## config.mk

```make
export PLATFORM = ihp-sg13g2
export DESIGN_NAME = glitch_sequencer
export DESIGN_NICKNAME = d
export VERILOG_FILES = /design/src/rtl/glitch_pkg.sv /design/src/rtl/glitch_sequencer_delay_counter.sv /design/src/rtl/glitch_sequencer.sv
export SDC_FILE = /design/constraint.sdc
export NUM_CORES = 1
export LEC_CHECK = 0
export BUFFER_PORTS_ARGS = -buffer_cell sg13g2_buf_4
export CAP_MARGIN = 25
export CORE_ASPECT_RATIO = 0.5
export CORE_MARGIN = 24
export CORE_UTILIZATION = 40
export CTS_CLUSTER_DIAMETER = 200
export DETAILED_ROUTE_END_ITERATION = 8
export GPL_TIMING_DRIVEN = 0
export SYNTH_ARGS = -nofsm -noshare
export SYNTH_HDL_FRONTEND = slang
export SYNTH_SLANG_ARGS = --single-unit
```

## constraint.sdc

```tcl
create_clock -name clk -period 2.2 [get_ports clk]
set_clock_uncertainty 0.15 [all_clocks]
set_input_delay 0.22 -clock clk [delete_from_list [all_inputs] [get_ports clk]]
set_output_delay 0.22 -clock clk [all_outputs]
set_load 0.01 [all_outputs]
```

## src/rtl/glitch_pkg.sv

```systemverilog
// Shared definitions for the glitch sequencer: instruction layout, opcodes and FSM states.
package glitch_pkg;

  localparam int INSTR_W = 12;
  localparam int DELAY_W = 32;

  localparam logic [1:0] OP_SEND  = 2'b00;
  localparam logic [1:0] OP_WAIT  = 2'b01;
  localparam logic [1:0] OP_LDDLY = 2'b10;
  localparam logic [1:0] OP_HALT  = 2'b11;

  localparam int OP_MSB   = 11;
  localparam int OP_LSB   = 10;
  localparam int EN_BIT   = 9;
  localparam int OPND_MSB = 8;
  localparam int OPND_LSB = 1;
  localparam int FLAG_BIT = 0;

  typedef enum logic [2:0] {
    S_IDLE,
    S_FETCH,
    S_EXEC,
    S_SEND,
    S_GLITCH,
    S_LDWAIT,
    S_WAIT,
    S_DONE
  } state_t;

endpackage

```

## src/rtl/glitch_sequencer_delay_counter.sv

```systemverilog
// Loadable 32-bit down-counter with repeat count; done marks the last stall cycle.
module delay_counter
  import glitch_pkg::*;
(
  input  logic               clk,
  input  logic               reset,
  input  logic               cap,
  input  logic [DELAY_W-1:0] cap_val,
  input  logic               go,
  input  logic [7:0]         rpt_in,
  output logic               zero,
  output logic               done
);

  logic [DELAY_W-1:0] dly_q, dly_d;
  logic [DELAY_W-1:0] dcnt_q, dcnt_d;
  logic [7:0]         rpt_q, rpt_d;
  logic               act_q, act_d;

  // dly_q keeps the captured delay so dcnt can be reloaded for each repeat.
  always_comb begin
    dly_d  = dly_q;
    dcnt_d = dcnt_q;
    rpt_d  = rpt_q;
    act_d  = act_q;
    if (cap) begin
      dly_d  = cap_val;
      dcnt_d = cap_val;
      act_d  = 1'b0;
    end else if (go) begin
      dcnt_d = dly_q;
      rpt_d  = (rpt_in == 8'd0) ? 8'd1 : rpt_in;
      act_d  = (dly_q != '0);
    end else if (act_q) begin
      if (dcnt_q > 32'd1) begin
        dcnt_d = dcnt_q - 32'd1;
      end else if (rpt_q > 8'd1) begin
        rpt_d  = rpt_q - 8'd1;
        dcnt_d = dly_q;
      end else begin
        dcnt_d = '0;
        rpt_d  = '0;
        act_d  = 1'b0;
      end
    end
  end

  always_ff @(posedge clk or negedge reset) begin
    if (!reset) begin
      dly_q  <= '0;
      dcnt_q <= '0;
      rpt_q  <= '0;
      act_q  <= 1'b0;
    end else begin
      dly_q  <= dly_d;
      dcnt_q <= dcnt_d;
      rpt_q  <= rpt_d;
      act_q  <= act_d;
    end
  end

  assign zero = (dly_q == '0);
  assign done = act_q && (dcnt_q == 32'd1) && (rpt_q == 8'd1);

endmodule

```

## src/rtl/glitch_sequencer.sv

```systemverilog
// Executes 12-bit program ROM words: emits bytes, fires glitch pulses, stalls on loaded delays, halts.
module glitch_sequencer
  import glitch_pkg::*;
#(
  parameter int PROG_LEN  = 14,
  parameter int FETCH_LAT = 2,
  parameter int GLITCH_W  = 4
) (
  input  logic               clk,
  input  logic               reset,
  input  logic               start,
  input  logic [INSTR_W-1:0] instr,
  input  logic [DELAY_W-1:0] delay_len,
  output logic [7:0]         instr_pt,
  output logic [7:0]         delay_num,
  output logic [7:0]         out_data,
  output logic               out_valid,
  input  logic               out_ready,
  output logic               glitch,
  output logic               busy,
  output logic               done,
  output logic               err
);

  state_t     state_q, state_d;
  logic [7:0] instr_pt_q, instr_pt_d;
  logic [7:0] delay_num_q, delay_num_d;
  logic [7:0] out_data_q, out_data_d;
  logic       out_valid_q, out_valid_d;
  logic       glitch_q, glitch_d;
  logic       busy_q, busy_d;
  logic       done_q, done_d;
  logic       err_q, err_d;
  logic       flag_q, flag_d;
  logic [7:0] fcnt_q, fcnt_d;
  logic [7:0] gcnt_q, gcnt_d;

  logic       adv;
  logic       dc_cap, dc_go, dc_zero, dc_done;
  logic [8:0] nxt_pt;
  logic [1:0] op;
  logic [7:0] operand;

  assign op      = instr[OP_MSB:OP_LSB];
  assign operand = instr[OPND_MSB:OPND_LSB];
  // 9-bit so that 255+1 cannot wrap back into range.
  assign nxt_pt  = {1'b0, instr_pt_q} + 9'd1;

  delay_counter u_delay_counter (
    .clk     (clk),
    .reset   (reset),
    .cap     (dc_cap),
    .cap_val (delay_len),
    .go      (dc_go),
    .rpt_in  (operand),
    .zero    (dc_zero),
    .done    (dc_done)
  );

  always_comb begin
    state_d     = state_q;
    instr_pt_d  = instr_pt_q;
    delay_num_d = delay_num_q;
    out_data_d  = out_data_q;
    out_valid_d = out_valid_q;
    glitch_d    = glitch_q;
    err_d       = err_q;
    flag_d      = flag_q;
    fcnt_d      = fcnt_q;
    gcnt_d      = gcnt_q;
    adv         = 1'b0;
    dc_cap      = 1'b0;
    dc_go       = 1'b0;

    case (state_q)
      S_IDLE, S_DONE: begin
        if (start) begin
          err_d      = 1'b0;
          instr_pt_d = '0;
          fcnt_d     = '0;
          state_d    = S_FETCH;
        end
      end
      S_FETCH: begin
        if (fcnt_q == 8'(FETCH_LAT - 1)) state_d = S_EXEC;
        else                              fcnt_d  = fcnt_q + 8'd1;
      end
      S_EXEC: begin
        if (!instr[EN_BIT]) begin
          adv = 1'b1;
        end else begin
          case (op)
            OP_SEND: begin
              out_data_d  = operand;
              out_valid_d = 1'b1;
              flag_d      = instr[FLAG_BIT];
              state_d     = S_SEND;
            end
            OP_LDDLY: begin
              delay_num_d = operand;
              fcnt_d      = '0;
              state_d     = S_LDWAIT;
            end
            OP_WAIT: begin
              if (dc_zero) begin
                adv = 1'b1;
              end else begin
                dc_go   = 1'b1;
                state_d = S_WAIT;
              end
            end
            default: state_d = S_DONE;
          endcase
        end
      end
      S_SEND: begin
        if (out_ready) begin
          out_valid_d = 1'b0;
          if (flag_q) begin
            glitch_d = 1'b1;
            gcnt_d   = '0;
            state_d  = S_GLITCH;
          end else begin
            adv = 1'b1;
          end
        end
      end
      S_GLITCH: begin
        if (gcnt_q == 8'(GLITCH_W - 1)) begin
          glitch_d = 1'b0;
          adv      = 1'b1;
        end else begin
          gcnt_d = gcnt_q + 8'd1;
        end
      end
      // The extra cycle past FETCH_LAT lets the delay word settle, matching FETCH+EXEC.
      S_LDWAIT: begin
        if (fcnt_q == 8'(FETCH_LAT)) begin
          dc_cap = 1'b1;
          adv    = 1'b1;
        end else begin
          fcnt_d = fcnt_q + 8'd1;
        end
      end
      S_WAIT: begin
        if (dc_done) adv = 1'b1;
      end
      default: state_d = S_IDLE;
    endcase

    if (adv) begin
      if (nxt_pt < 9'(PROG_LEN)) begin
        instr_pt_d = nxt_pt[7:0];
        fcnt_d     = '0;
        state_d    = S_FETCH;
      end else begin
        err_d   = 1'b1;
        state_d = S_DONE;
      end
    end

    busy_d = !(state_d inside {S_IDLE, S_DONE});
    done_d = (state_d == S_DONE);
  end

  always_ff @(posedge clk or negedge reset) begin
    if (!reset) begin
      state_q     <= S_IDLE;
      instr_pt_q  <= '0;
      delay_num_q <= '0;
      out_data_q  <= '0;
      out_valid_q <= 1'b0;
      glitch_q    <= 1'b0;
      busy_q      <= 1'b0;
      done_q      <= 1'b0;
      err_q       <= 1'b0;
      flag_q      <= 1'b0;
      fcnt_q      <= '0;
      gcnt_q      <= '0;
    end else begin
      state_q     <= state_d;
      instr_pt_q  <= instr_pt_d;
      delay_num_q <= delay_num_d;
      out_data_q  <= out_data_d;
      out_valid_q <= out_valid_d;
      glitch_q    <= glitch_d;
      busy_q      <= busy_d;
      done_q      <= done_d;
      err_q       <= err_d;
      flag_q      <= flag_d;
      fcnt_q      <= fcnt_d;
      gcnt_q      <= gcnt_d;
    end
  end

  assign instr_pt  = instr_pt_q;
  assign delay_num = delay_num_q;
  assign out_data  = out_data_q;
  assign out_valid = out_valid_q;
  assign glitch    = glitch_q;
  assign busy      = busy_q;
  assign done      = done_q;
  assign err       = err_q;

endmodule

```

==> results by group, run 1 <==
Timing
  • Slew Limit Fails: 0
  • # setup viols final: 0
  • Setup_tns: 0 ns
  • Fmax: 0.484 GHz
  • Final critical-path share of the clock period: 94.0%
  • Least-Margin Pin Slew: 0.402 ns
  • Max-fanout violation count: 1
  • Rel. slew slack: 84.0%
  • Min Clock Period, post-route: 2.07 ns
  • Final hold violation count: 0

Power
  • Peak supply drop: 14.9 mV
  • Final Power: 0.00988 W
  • Pwr dens: 628 mW/mm^2
  • Leakage power: 928 nW

Global routing
  • Number of global-route vias before repair: 6282
  • Initial antenna violation count: 0
  • Aggregate global-route resource usage: 7.78%
  • First-pass GRT wire length: 44.7 mm
  • Total overflow reported by the global router: 0
  • Pin count of the biggest net entering global routing: 17

Job
  • Max_cap viols: 0

Synthesis
  • Largest family of logic cells by synthesized area: simple AND/OR/NAND/NOR gates
  • Yosys top cell by area: dfrbpq_1
  • Count leader, synth: dfrbpq_1
  • Compound-Gate Fraction of Synth Area: 16.2%
  • Synth area leaders: dfrbpq_1 (50%), mux2_1 (6.4%), o21ai_1 (5.9%)
  • Syn Area/Cell: 16.9 um^2
  • Cells after Synth: 707
  • Main flop type after synthesis: dfrbpq_1
  • Sequential cell area fraction in the yosys report: 50.2%
  • Syn_nets: 755
  • Synthesized area: 0.0119 mm^2
  • Synth warn: 1
  • Most common library cells after synthesis: dfrbpq_1 (122), o21ai_1 (77), nand2_1 (56)
  • Distinct cell type count after synthesis: 33
  • Simple-Gate Fraction of Synth Area: 20.6%
  • Yosys top cell area share: 50.2%
  • Post-synthesis xor/xnor area fraction: 1.46%
  • Register bit total from synthesis: 122
  • Mux share of post-synthesis cell area: 6.39%

Floorplanning
  • Die ar.: 0.0497 mm^2
  • Core area: 0.0286 mm^2
  • Row cnt: 31
  • Number of I/O pins: 77
  • Die Span Y: 170 um
  • Initial core utilization: 41.7%
  • N_taps: 0
  • Die width: 292 um

Cells and area
  • Syn-to-layout area delta: 32.1%
  • Nets@finish: 981
  • Fillers: 1534
  • Post-layout util: 55.1%
  • Fin area: 0.0157 mm^2
  • Ant diodes: 0
  • Share of cells above drive strength 1: 20.1%

Setup path
  • CP max FO: 8
  • Crit path launch: state_q[0]
  • Reg-to-reg endpoint: u_delay_counter.dly_q[20]
  • Critical Path AT: 2.16 ns
  • Worst R2R Setup Slack: 0.13 ns
  • Critical path startpoint category: flip-flop
  • Crit path kind: reg2reg
  • Critical Path RT: 2.29 ns
  • Worst reg-to-reg path cell count: 11
  • Worst R2R Start: state_q[0]
  • Worst setup endpoint: u_delay_counter.dly_q[20]
  • CP Capture Type: flip-flop

Clock tree
  • Worst skew pair latency: 0.37 ns
  • CTS tree: built
  • H-tree level count: 5
  • Clock-pin slew on the worst setup and hold paths: 0.03 ns
  • Clock sink total: 122
  • Longest Clk Path Bufs: 3
  • Inserted Clock Buffers: 49
  • Clock Tree Root: buf_8

Outcome
  • Failing checks: fanout limit
  • Status: complete, but fails checks

Placement
  • Post-DP HPWL: 21.6 mm
  • Input/output buffers: 76
  • RePlAce Congestion: 0.468
  • Post-DP Area: 0.0134 mm^2

Routing
  • Antenna Nets Post-Route: 0
  • Vias per Instance: 6.67
  • # DRC: 0
  • Final wirelength: 29.3 mm
  • Via count: 6246
  • DR pass1 iterations: 7
  • DRT iter0 DRCs: 423
  • Avg WL per Cell: 31.3 um

Hold path
  • Hold WC Path Type: in2reg
cells in the final DEF, fill, tap and decap left out, types with 3 or more instances in the layout:
master,count
dfrbpq_1,122
buf_4,82
o21ai_1,77
buf_1,66
nand2_1,55
nor2_1,51
a22oi_1,44
mux2_1,42
dlygate4sd3_1,41
buf_8,36
buf_2,35
nand3_1,33
a21oi_1,32
inv_1,28
nor3_1,26
and2_1,22
a221oi_1,16
buf_16,16
nor4_1,15
a21o_1,15
nand2b_1,11
nor2b_1,10
nor4_2,8
and3_1,7
xor2_1,7
or2_1,6
or4_1,5
and4_1,5
nand4_1,5
xnor2_1,5
nand2_2,3
nand3b_1,3
a21oi_2,3
layer usage:
layer	up-vias	wire length, um	track usage, %
Metal1	3119	-	-
Metal2	2913	15700	19.9
Metal3	214	12400	11.9
Metal4	0	1300	0.282
Metal5	-	0	0
worst min path at each step:
stage                         startpoint                    endpoint  depth (start not counted)  slack (ns)
2_1_floorplan  u_delay_counter.dly_q[22]  u_delay_counter.dcnt_q[22]                          2        0.12
3_3_place_gp                         err                         err                          2        0.13
3_5_place_dp                         err                         err                          2        0.13
4_1_cts                        instr[10]                  state_q[2]                          4        0.04
5_1_grt                        instr[10]                  state_q[2]                          4        0.05
6_report                       instr[10]                  state_q[2]                          4        0.05
cell type report:
type | count | area [um^2] | share of cell area (%)
Inverter | 22 | 120 | 0.761
Sequential cell | 122 | 5980 | 38.0
Clock inverter | 6 | 32.7 | 0.207
Multi-Input combinational cell | 511 | 5380 | 34.2
Buffer | 52 | 492 | 3.12
Clock buffer | 49 | 1500 | 9.56
Timing Repair Buffer | 175 | 2240 | 14.2
registers in the layout, summed over array words and instances, names as in the netlist:
register and flops:
busy 1, done 1, err 1, glitch 1
u_delay_counter.act_q 1, u_delay_counter.dly_q 32, instr_pt 8, out_data 8
state_q 3, fcnt_q 8, delay_num 8, out_valid 1
u_delay_counter.rpt_q 8, gcnt_q 8, flag_q 1, u_delay_counter.dcnt_q 32
report_power, final:
part	switching [W]	internal [W]
registers	0.000419	0.00418
logic	0.00119	0.00107
clock network	0.000869	0.00216
total	0.00247	0.00741
metrics by stage:
step	std cells	hold WS, ns	setup slack (ns)
final	937	0.0522	0.132
after global routing	937	0.0483	-0.00746
after CTS	931	0.0370	0.000540
after detailed placement	835	0.129	-0.215
after global placement	783	0.128	0.229
after floorplan	707	0.121	0.535
cell families (layout without fill, tap and decap cells):
| kind of cell | Yosys count | after routing |
|---|---|---|
| and+or+nand+nor | 270 | 270 |
| AOI/OAI and AO/OA | 187 | 187 |
| DFF | 122 | 122 |
| buffers and inverters | 74 | 304 |
| muxes | 42 | 42 |
| xor gates and xnor gates | 12 | 12 |
critical path, stage by stage (launching register included):
cell      delay (ns)
dfrbpq_1        0.20
buf_2           0.10
buf_1           0.14
nand2b_1        0.11
nor3_2          0.20
and2_1          0.14
buf_2           0.12
buf_2           0.12
buf_2           0.14
buf_2           0.15
buf_2           0.18
mux2_1          0.19
timing repair:
action / CTS / global route
hold buffers: 41 / 0
pin swaps: 0 / 5
cloned: 0 / 0
resized for setup: 5 / 17
setup endpoints to repair: 39 / 48
setup buffers: 0 / 6
hold endpoints to repair: 88 / 0
(Power assumes the default switching activity.)
==> run 2: changes to the inputs <==
--- a/config.mk
+++ b/config.mk
@@ -13,6 +13,7 @@
 export CTS_CLUSTER_DIAMETER = 200
 export DETAILED_ROUTE_END_ITERATION = 8
 export GPL_TIMING_DRIVEN = 0
+export RECOVER_POWER = 50
 export SYNTH_ARGS = -nofsm -noshare
 export SYNTH_HDL_FRONTEND = slang
 export SYNTH_SLANG_ARGS = --single-unit
==> run 2 against run 1 <==
The flow still finishes with violations (fanout limit). Critical path depth rose by 1. Core utilization fell by 0.56 points. Sequential cell count did not move. Sequential power barely moved. Total power fell by 1.0%. Setup slack got worse by 0.0099 ns. Die area did not move. Maximum frequency fell by 0.47%. Combinational power fell by 4%. Worst hold slack barely moved. Critical path type unchanged.
==> results by group, run 2 (synthesized netlist as in run 1, its figures left out) <==
Cells and area
  • Largest registers: u_delay_counter.dcnt_q x32, u_delay_counter.dly_q x32
  • Nets@finish: 981
  • Post-Layout Cell Count: 937
  • Most frequent cells in the layout: dfrbpq_1 (122), buf_1 (88), o21ai_1 (77), nand2_1 (55), buf_4 (52)
  • Ant diodes: 0
  • Fin area: 0.0156 mm^2
  • Share of cells above drive strength 1: 16.9%
  • Syn-to-layout area delta: 30.7%
  • Post-layout util: 54.5%
  • Most common cell after layout, fill and taps aside: dfrbpq_1

Setup path
  • CP max stage delay: 0.27 ns
  • CP max FO: 8
  • Worst path most repeated cell: buf_2
  • CP Capture Type: flip-flop
  • Worst R2R Setup Slack: 0.12 ns
  • Cell Chain, Critical Path: or4_1 -> nor4_2 -> buf_2 -> and3_1 -> buf_8 -> buf_2 -> buf_2 -> buf_2 -> buf_2 -> o21ai_1 -> nand3_1 -> nand3_1
  • Crit path kind: reg2reg
  • Critical path startpoint category: flip-flop
  • Worst path slowest cell: or4_1
  • Critical Path AT: 2.16 ns
  • Critical Path RT: 2.28 ns

Clock tree
  • Clock-pin slew on the worst setup and hold paths: 0.03 ns
  • Inserted Clock Buffers: 49
  • Worst skew pair latency: 0.37 ns
  • Clock sink total: 122
  • Longest Clk Path Bufs: 3
  • Clock Tree Root: buf_8
  • CTS tree: built
  • H-tree level count: 5

Power
  • Power share of the sequential group: 46.9%
  • P_int: 0.00731 W
  • Peak supply drop: 14.9 mV
  • Clk pwr share: 31.0%
  • Net Sw Frac: 25.2%
  • Leakage power: 931 nW
  • Pwr dens: 628 mW/mm^2
  • Switching power: 0.00247 W
  • Logic pwr share: 22.2%

Timing
  • Hold slack final: 0.0520 ns
  • Rel. slew slack: 84.0%
  • Slew Limit Fails: 0
  • Fmax: 0.481 GHz
  • Max-fanout violation count: 1
  • # setup viols final: 0
  • Least-Margin Pin Slew: 0.400 ns
  • Setup_tns: 0 ns
  • Min Clock Period, post-route: 2.08 ns
  • Final hold violation count: 0
  • Final critical-path share of the clock period: 94.4%

Floorplanning
  • Die width: 292 um
  • Core area: 0.0286 mm^2
  • Initial core utilization: 41.7%
  • Row cnt: 31
  • Number of I/O pins: 77
  • N_taps: 0
  • Die ar.: 0.0497 mm^2
  • Die Span Y: 170 um

Placement
  • Post-DP HPWL: 21.6 mm
  • RePlAce Congestion: 0.468
  • Inst Count DP: 835
  • Post-DP Area: 0.0134 mm^2
  • Input/output buffers: 76

Routing
  • Routed Metal3 length: 12.4 mm
  • Via count: 6295
  • DR WL Metal4: 1.31 mm
  • Max Used Layer: Metal5
  • DRT iter0 DRCs: 460
  • Metal2 Routed Length: 15.6 mm
  • DR pass1 iterations: 5
  • Vias per Instance: 6.72
  • Antenna Nets Post-Route: 0
  • # DRC: 0
  • Avg WL per Cell: 31.3 um
  • Final wirelength: 29.4 mm

Outcome
  • Status: complete, but fails checks
  • Failing checks: fanout limit

Global routing
  • Total overflow reported by the global router: 0
  • Aggregate global-route resource usage: 7.78%
  • Initial antenna violation count: 0
  • Number of global-route vias before repair: 6282
  • Pin count of the biggest net entering global routing: 17
  • First-pass GRT wire length: 44.7 mm

Job
  • Max_cap viols: 0

Hold path
  • Hold WC Path Type: in2reg
-- run 2: changes by cell type in the layout (fill, tap and decap cells not counted), sizes merged --
| cell | delta |
|---|---|
| buf | -8 |
| dlygate4sd2 | +8 |
-- run 2: per-layer routing --
metal	global-route usage, %	vias up
Metal1	-	3117
Metal2	19.9	2948
Metal3	11.9	226
Metal4	0.282	4
Metal5	0	-
-- run 2: worst paths after layout --
| kind | start | to | cells after the start |
|---|---|---|---|
| setup / recovery | u_delay_counter.dcnt_q[16] | u_delay_counter.dcnt_q[20] | 12 |
| hold / removal | instr[10] | state_q[2] | 4 |
| setup reg to reg | u_delay_counter.dcnt_q[16] | u_delay_counter.dcnt_q[20] | 12 |
| hold reg to reg | err | err | 2 |
| max in group asynchronous | reset | u_delay_counter.dly_q[13] | 5 |
| min in group asynchronous | reset | out_valid | 3 |
-- run 2: final cells by class --
class                      count  area, um^2
fill                        1550       13000
multi-input combinational    511        5380
clock buffer                  49        1500
inverter                      22         120
timing repair buffer         175        2080
buffer                        52         492
sequential                   122        5980
clock inverter                 6        32.7
-- run 2: repair_timing --
| action | in CTS | in global routing |
|---|---|---|
| hold endpoints to repair | 88 | 0 |
| gates resized for setup | 5 | 17 |
| pin swaps | 0 | 5 |
| setup buffers | 0 | 6 |
| hold buffers | 41 | 0 |
| gates cloned | 0 | 0 |
| setup endpoints to repair | 39 | 48 |
-- run 2: critical path: cells and delay by family, from the launching register on --
family / cells / cell delay, ns
buffers and inverters: 6 / 0.77
AND/OR/NAND/NOR: 5 / 0.71
flip-flops: 1 / 0.22
AO/OA/AOI/OAI: 1 / 0.10
-- run 2: stage by stage --
stage | setup slack, ns | total power, W
floorplan | 0.535 | 0.00586
global placement | 0.229 | 0.00662
detailed placement | -0.215 | 0.00674
CTS | 0.000540 | 0.00983
global route | -0.00746 | 0.0102
finish | 0.122 | 0.00978
-- run 2: power groups by stage --
stage | clock [W] | sequential (W) | combinational (W)
final | 0.00303 | 0.00458 | 0.00217
after global routing | 0.00316 | 0.00465 | 0.00240
after CTS | 0.00304 | 0.00458 | 0.00221
after detailed placement | 0 | 0.00460 | 0.00214
after global placement | 0 | 0.00458 | 0.00204
after floorplan | 0 | 0.00451 | 0.00135
==> run 3: changes to the inputs <==
--- a/config.mk
+++ b/config.mk
@@ -9,10 +9,11 @@
 export CAP_MARGIN = 25
 export CORE_ASPECT_RATIO = 0.5
 export CORE_MARGIN = 24
-export CORE_UTILIZATION = 40
+export CORE_UTILIZATION = 53
 export CTS_CLUSTER_DIAMETER = 200
 export DETAILED_ROUTE_END_ITERATION = 8
 export GPL_TIMING_DRIVEN = 0
+export PLACE_DENSITY = 0.75
 export RECOVER_POWER = 50
 export SYNTH_ARGS = -nofsm -noshare
 export SYNTH_HDL_FRONTEND = slang
==> constraint.sdc (replaced) <==
create_clock -name clk -period 2.2 [get_ports clk]
set_clock_uncertainty 0.15 [all_clocks]
set_input_delay 0 -clock clk [delete_from_list [all_inputs] [get_ports clk]]
set_output_delay 0 -clock clk [all_outputs]
set_load 0.01 [all_outputs]
==> run 3 against run 2 <==
The flow still finishes with violations (fanout limit). Largest power group unchanged. Critical endpoint is now u_delay_counter.dcnt_q[12]. Final area rose by 0.62%. Highest routed layer unchanged. Combinational power is 3% higher. Worst hold slack got worse by 0.013 ns. First-iteration DRC count increased by 32%. Die area is 19% lower. Maximum frequency is 1.6% lower. Critical path type unchanged.
==> results by group, run 3 (synthesized netlist as in run 1, its figures left out) <==
Setup path
  • Critical Path AT: 2.20 ns
  • Cell Chain, Critical Path: nor4_1 -> nand2_2 -> or4_1 -> buf_2 -> a221oi_1 -> buf_2 -> buf_2 -> buf_1 -> buf_2 -> o21ai_1
  • Worst reg-to-reg path cell count: 10
  • Worst R2R Start: u_delay_counter.dly_q[18]
  • Crit path kind: reg2reg
  • Critical path startpoint category: flip-flop
  • CP Capture Type: flip-flop
  • CP max FO: 8
  • Reg-to-reg endpoint: u_delay_counter.dcnt_q[12]
  • CP max stage delay: 0.24 ns
  • Worst R2R Setup Slack: 0.09 ns
  • Critical Path RT: 2.28 ns
  • Worst path slowest cell: nor4_1
  • Worst path most repeated cell: buf_2

Clock tree
  • Clock-pin slew on the worst setup and hold paths: 0.02 ns
  • Clock sink total: 122
  • Worst skew pair latency: 0.37 ns
  • Longest Clk Path Bufs: 3
  • CTS tree: built
  • H-tree level count: 5
  • Inserted Clock Buffers: 49
  • Clock Tree Root: buf_8

Global routing
  • Initial antenna violation count: 0
  • Number of global-route vias before repair: 6520
  • Total overflow reported by the global router: 0
  • First-pass GRT wire length: 45.6 mm
  • Aggregate global-route resource usage: 9.67%
  • Pin count of the biggest net entering global routing: 17

Placement
  • Post-DP HPWL: 21.2 mm
  • RePlAce Congestion: 0.475
  • Input/output buffers: 76

Routing
  • Via count: 6504
  • Avg WL per Cell: 31.3 um
  • DRT iter0 DRCs: 608
  • DR pass1 iterations: 5
  • Vias per Instance: 6.87
  • Max Used Layer: Metal5
  • # DRC: 0
  • Final wirelength: 29.7 mm
  • Metal2 Routed Length: 15.4 mm
  • Routed Metal3 length: 12.3 mm
  • DR WL Metal4: 1.87 mm
  • Antenna Nets Post-Route: 0

Power
  • Leakage power: 504 nW
  • Pwr dens: 628 mW/mm^2
  • Peak supply drop: 21.2 mV

Floorplanning
  • Die Span Y: 154 um
  • Initial core utilization: 55.2%
  • Die width: 260 um
  • Row cnt: 27
  • N_taps: 0
  • Number of I/O pins: 77
  • Core area: 0.0216 mm^2
  • Die ar.: 0.0401 mm^2

Timing
  • Final hold violation count: 0
  • Hold slack final: 0.0385 ns
  • Least-Margin Pin Slew: 0.452 ns
  • # setup viols final: 0
  • Fmax: 0.474 GHz
  • Slew Limit Fails: 0
  • Rel. slew slack: 82.0%
  • Max-fanout violation count: 1
  • Min Clock Period, post-route: 2.11 ns
  • Final critical-path share of the clock period: 96.0%
  • Setup_tns: 0 ns

Outcome
  • Status: complete, but fails checks
  • Failing checks: fanout limit

Hold path
  • Hold_sp: delay_len[15]
  • Hold Path Depth: 4
  • Hold WC Path Type: in2reg
  • Hold EP: u_delay_counter.dly_q[15]

Cells and area
  • Syn-to-layout area delta: 31.5%
  • Nets@finish: 991
  • Ant diodes: 0
  • Most frequent cells in the layout: dfrbpq_1 (122), buf_1 (94), o21ai_1 (77), nand2_1 (55), nor2_1 (51)
  • Largest registers: u_delay_counter.dcnt_q x32, u_delay_counter.dly_q x32
  • Most common cell after layout, fill and taps aside: dfrbpq_1
  • Share of cells above drive strength 1: 16.5%
  • Post-layout util: 72.6%

Job
  • Max_cap viols: 0
-- run 3: changes by cell type in the layout (fill, tap and decap cells not counted), sizes merged --
cell         change
buf              +5
dlygate4sd2      -4
dlygate4sd3      +9
-- run 3: metrics by stage --
step                      power [W]  setup WS (ns)  area, um^2  instances
after floorplan             0.00586          0.535       11900        707
after global placement      0.00659          0.244       13000        783
after detailed placement    0.00674         -0.162       13400        834
after CTS                   0.00987         0.0103       15800        942
after global routing         0.0102        -0.0369       15700        947
final                       0.00985         0.0886       15700        947
-- run 3: what timing repair did --
item,CTS,global route
endpoints found under the setup margin,42,54
gates resized for setup,5,13
pin swaps,3,3
hold buffers,50,0
setup buffers,3,5
cloned,0,0
hold endpoints to repair,109,0
-- run 3: cell type report --
type / count / area, um^2
flip-flops and latches: 122 / 5980
fillers: 954 / 5930
multi-input cells: 511 / 5370
repair buffers: 185 / 2180
clock buffers: 49 / 1500
plain buffers: 52 / 492
inverters: 22 / 120
clock inverters: 6 / 32.7
-- run 3: metal layers --
| metal | vias to the layer above | track usage, % |
|---|---|---|
| Metal5 | - | 0 |
| Metal2 | 3045 | 24.5 |
| Metal1 | 3135 | - |
| Metal4 | 8 | 0.611 |
| Metal3 | 316 | 14.7 |
-- run 3: where the power goes --
group          internal [W]  switching [W]
Combinational      0.000989        0.00125
Sequential          0.00418       0.000419
Clock               0.00216       0.000858
-- run 3: worst max path at each step --
stage                                         start  cells after the start                          to
after floorplan           u_delay_counter.dcnt_q[4]                     10                 instr_pt[1]
after global placement    u_delay_counter.dly_q[17]                      8  u_delay_counter.dcnt_q[21]
after detailed placement                 state_q[0]                     11    u_delay_counter.dly_q[0]
after CTS                                 fcnt_q[6]                     11   u_delay_counter.dcnt_q[3]
after global routing      u_delay_counter.dly_q[18]                     10   u_delay_counter.dcnt_q[2]
final                     u_delay_counter.dly_q[18]                     10  u_delay_counter.dcnt_q[12]
-- run 3: worst max-delay path, delay by kind of cell (launching register included) --
family          cells  cell delay (ns)
buf+inv             5             0.76
simple gates        3             0.61
compound gates      2             0.25
flops               1             0.20
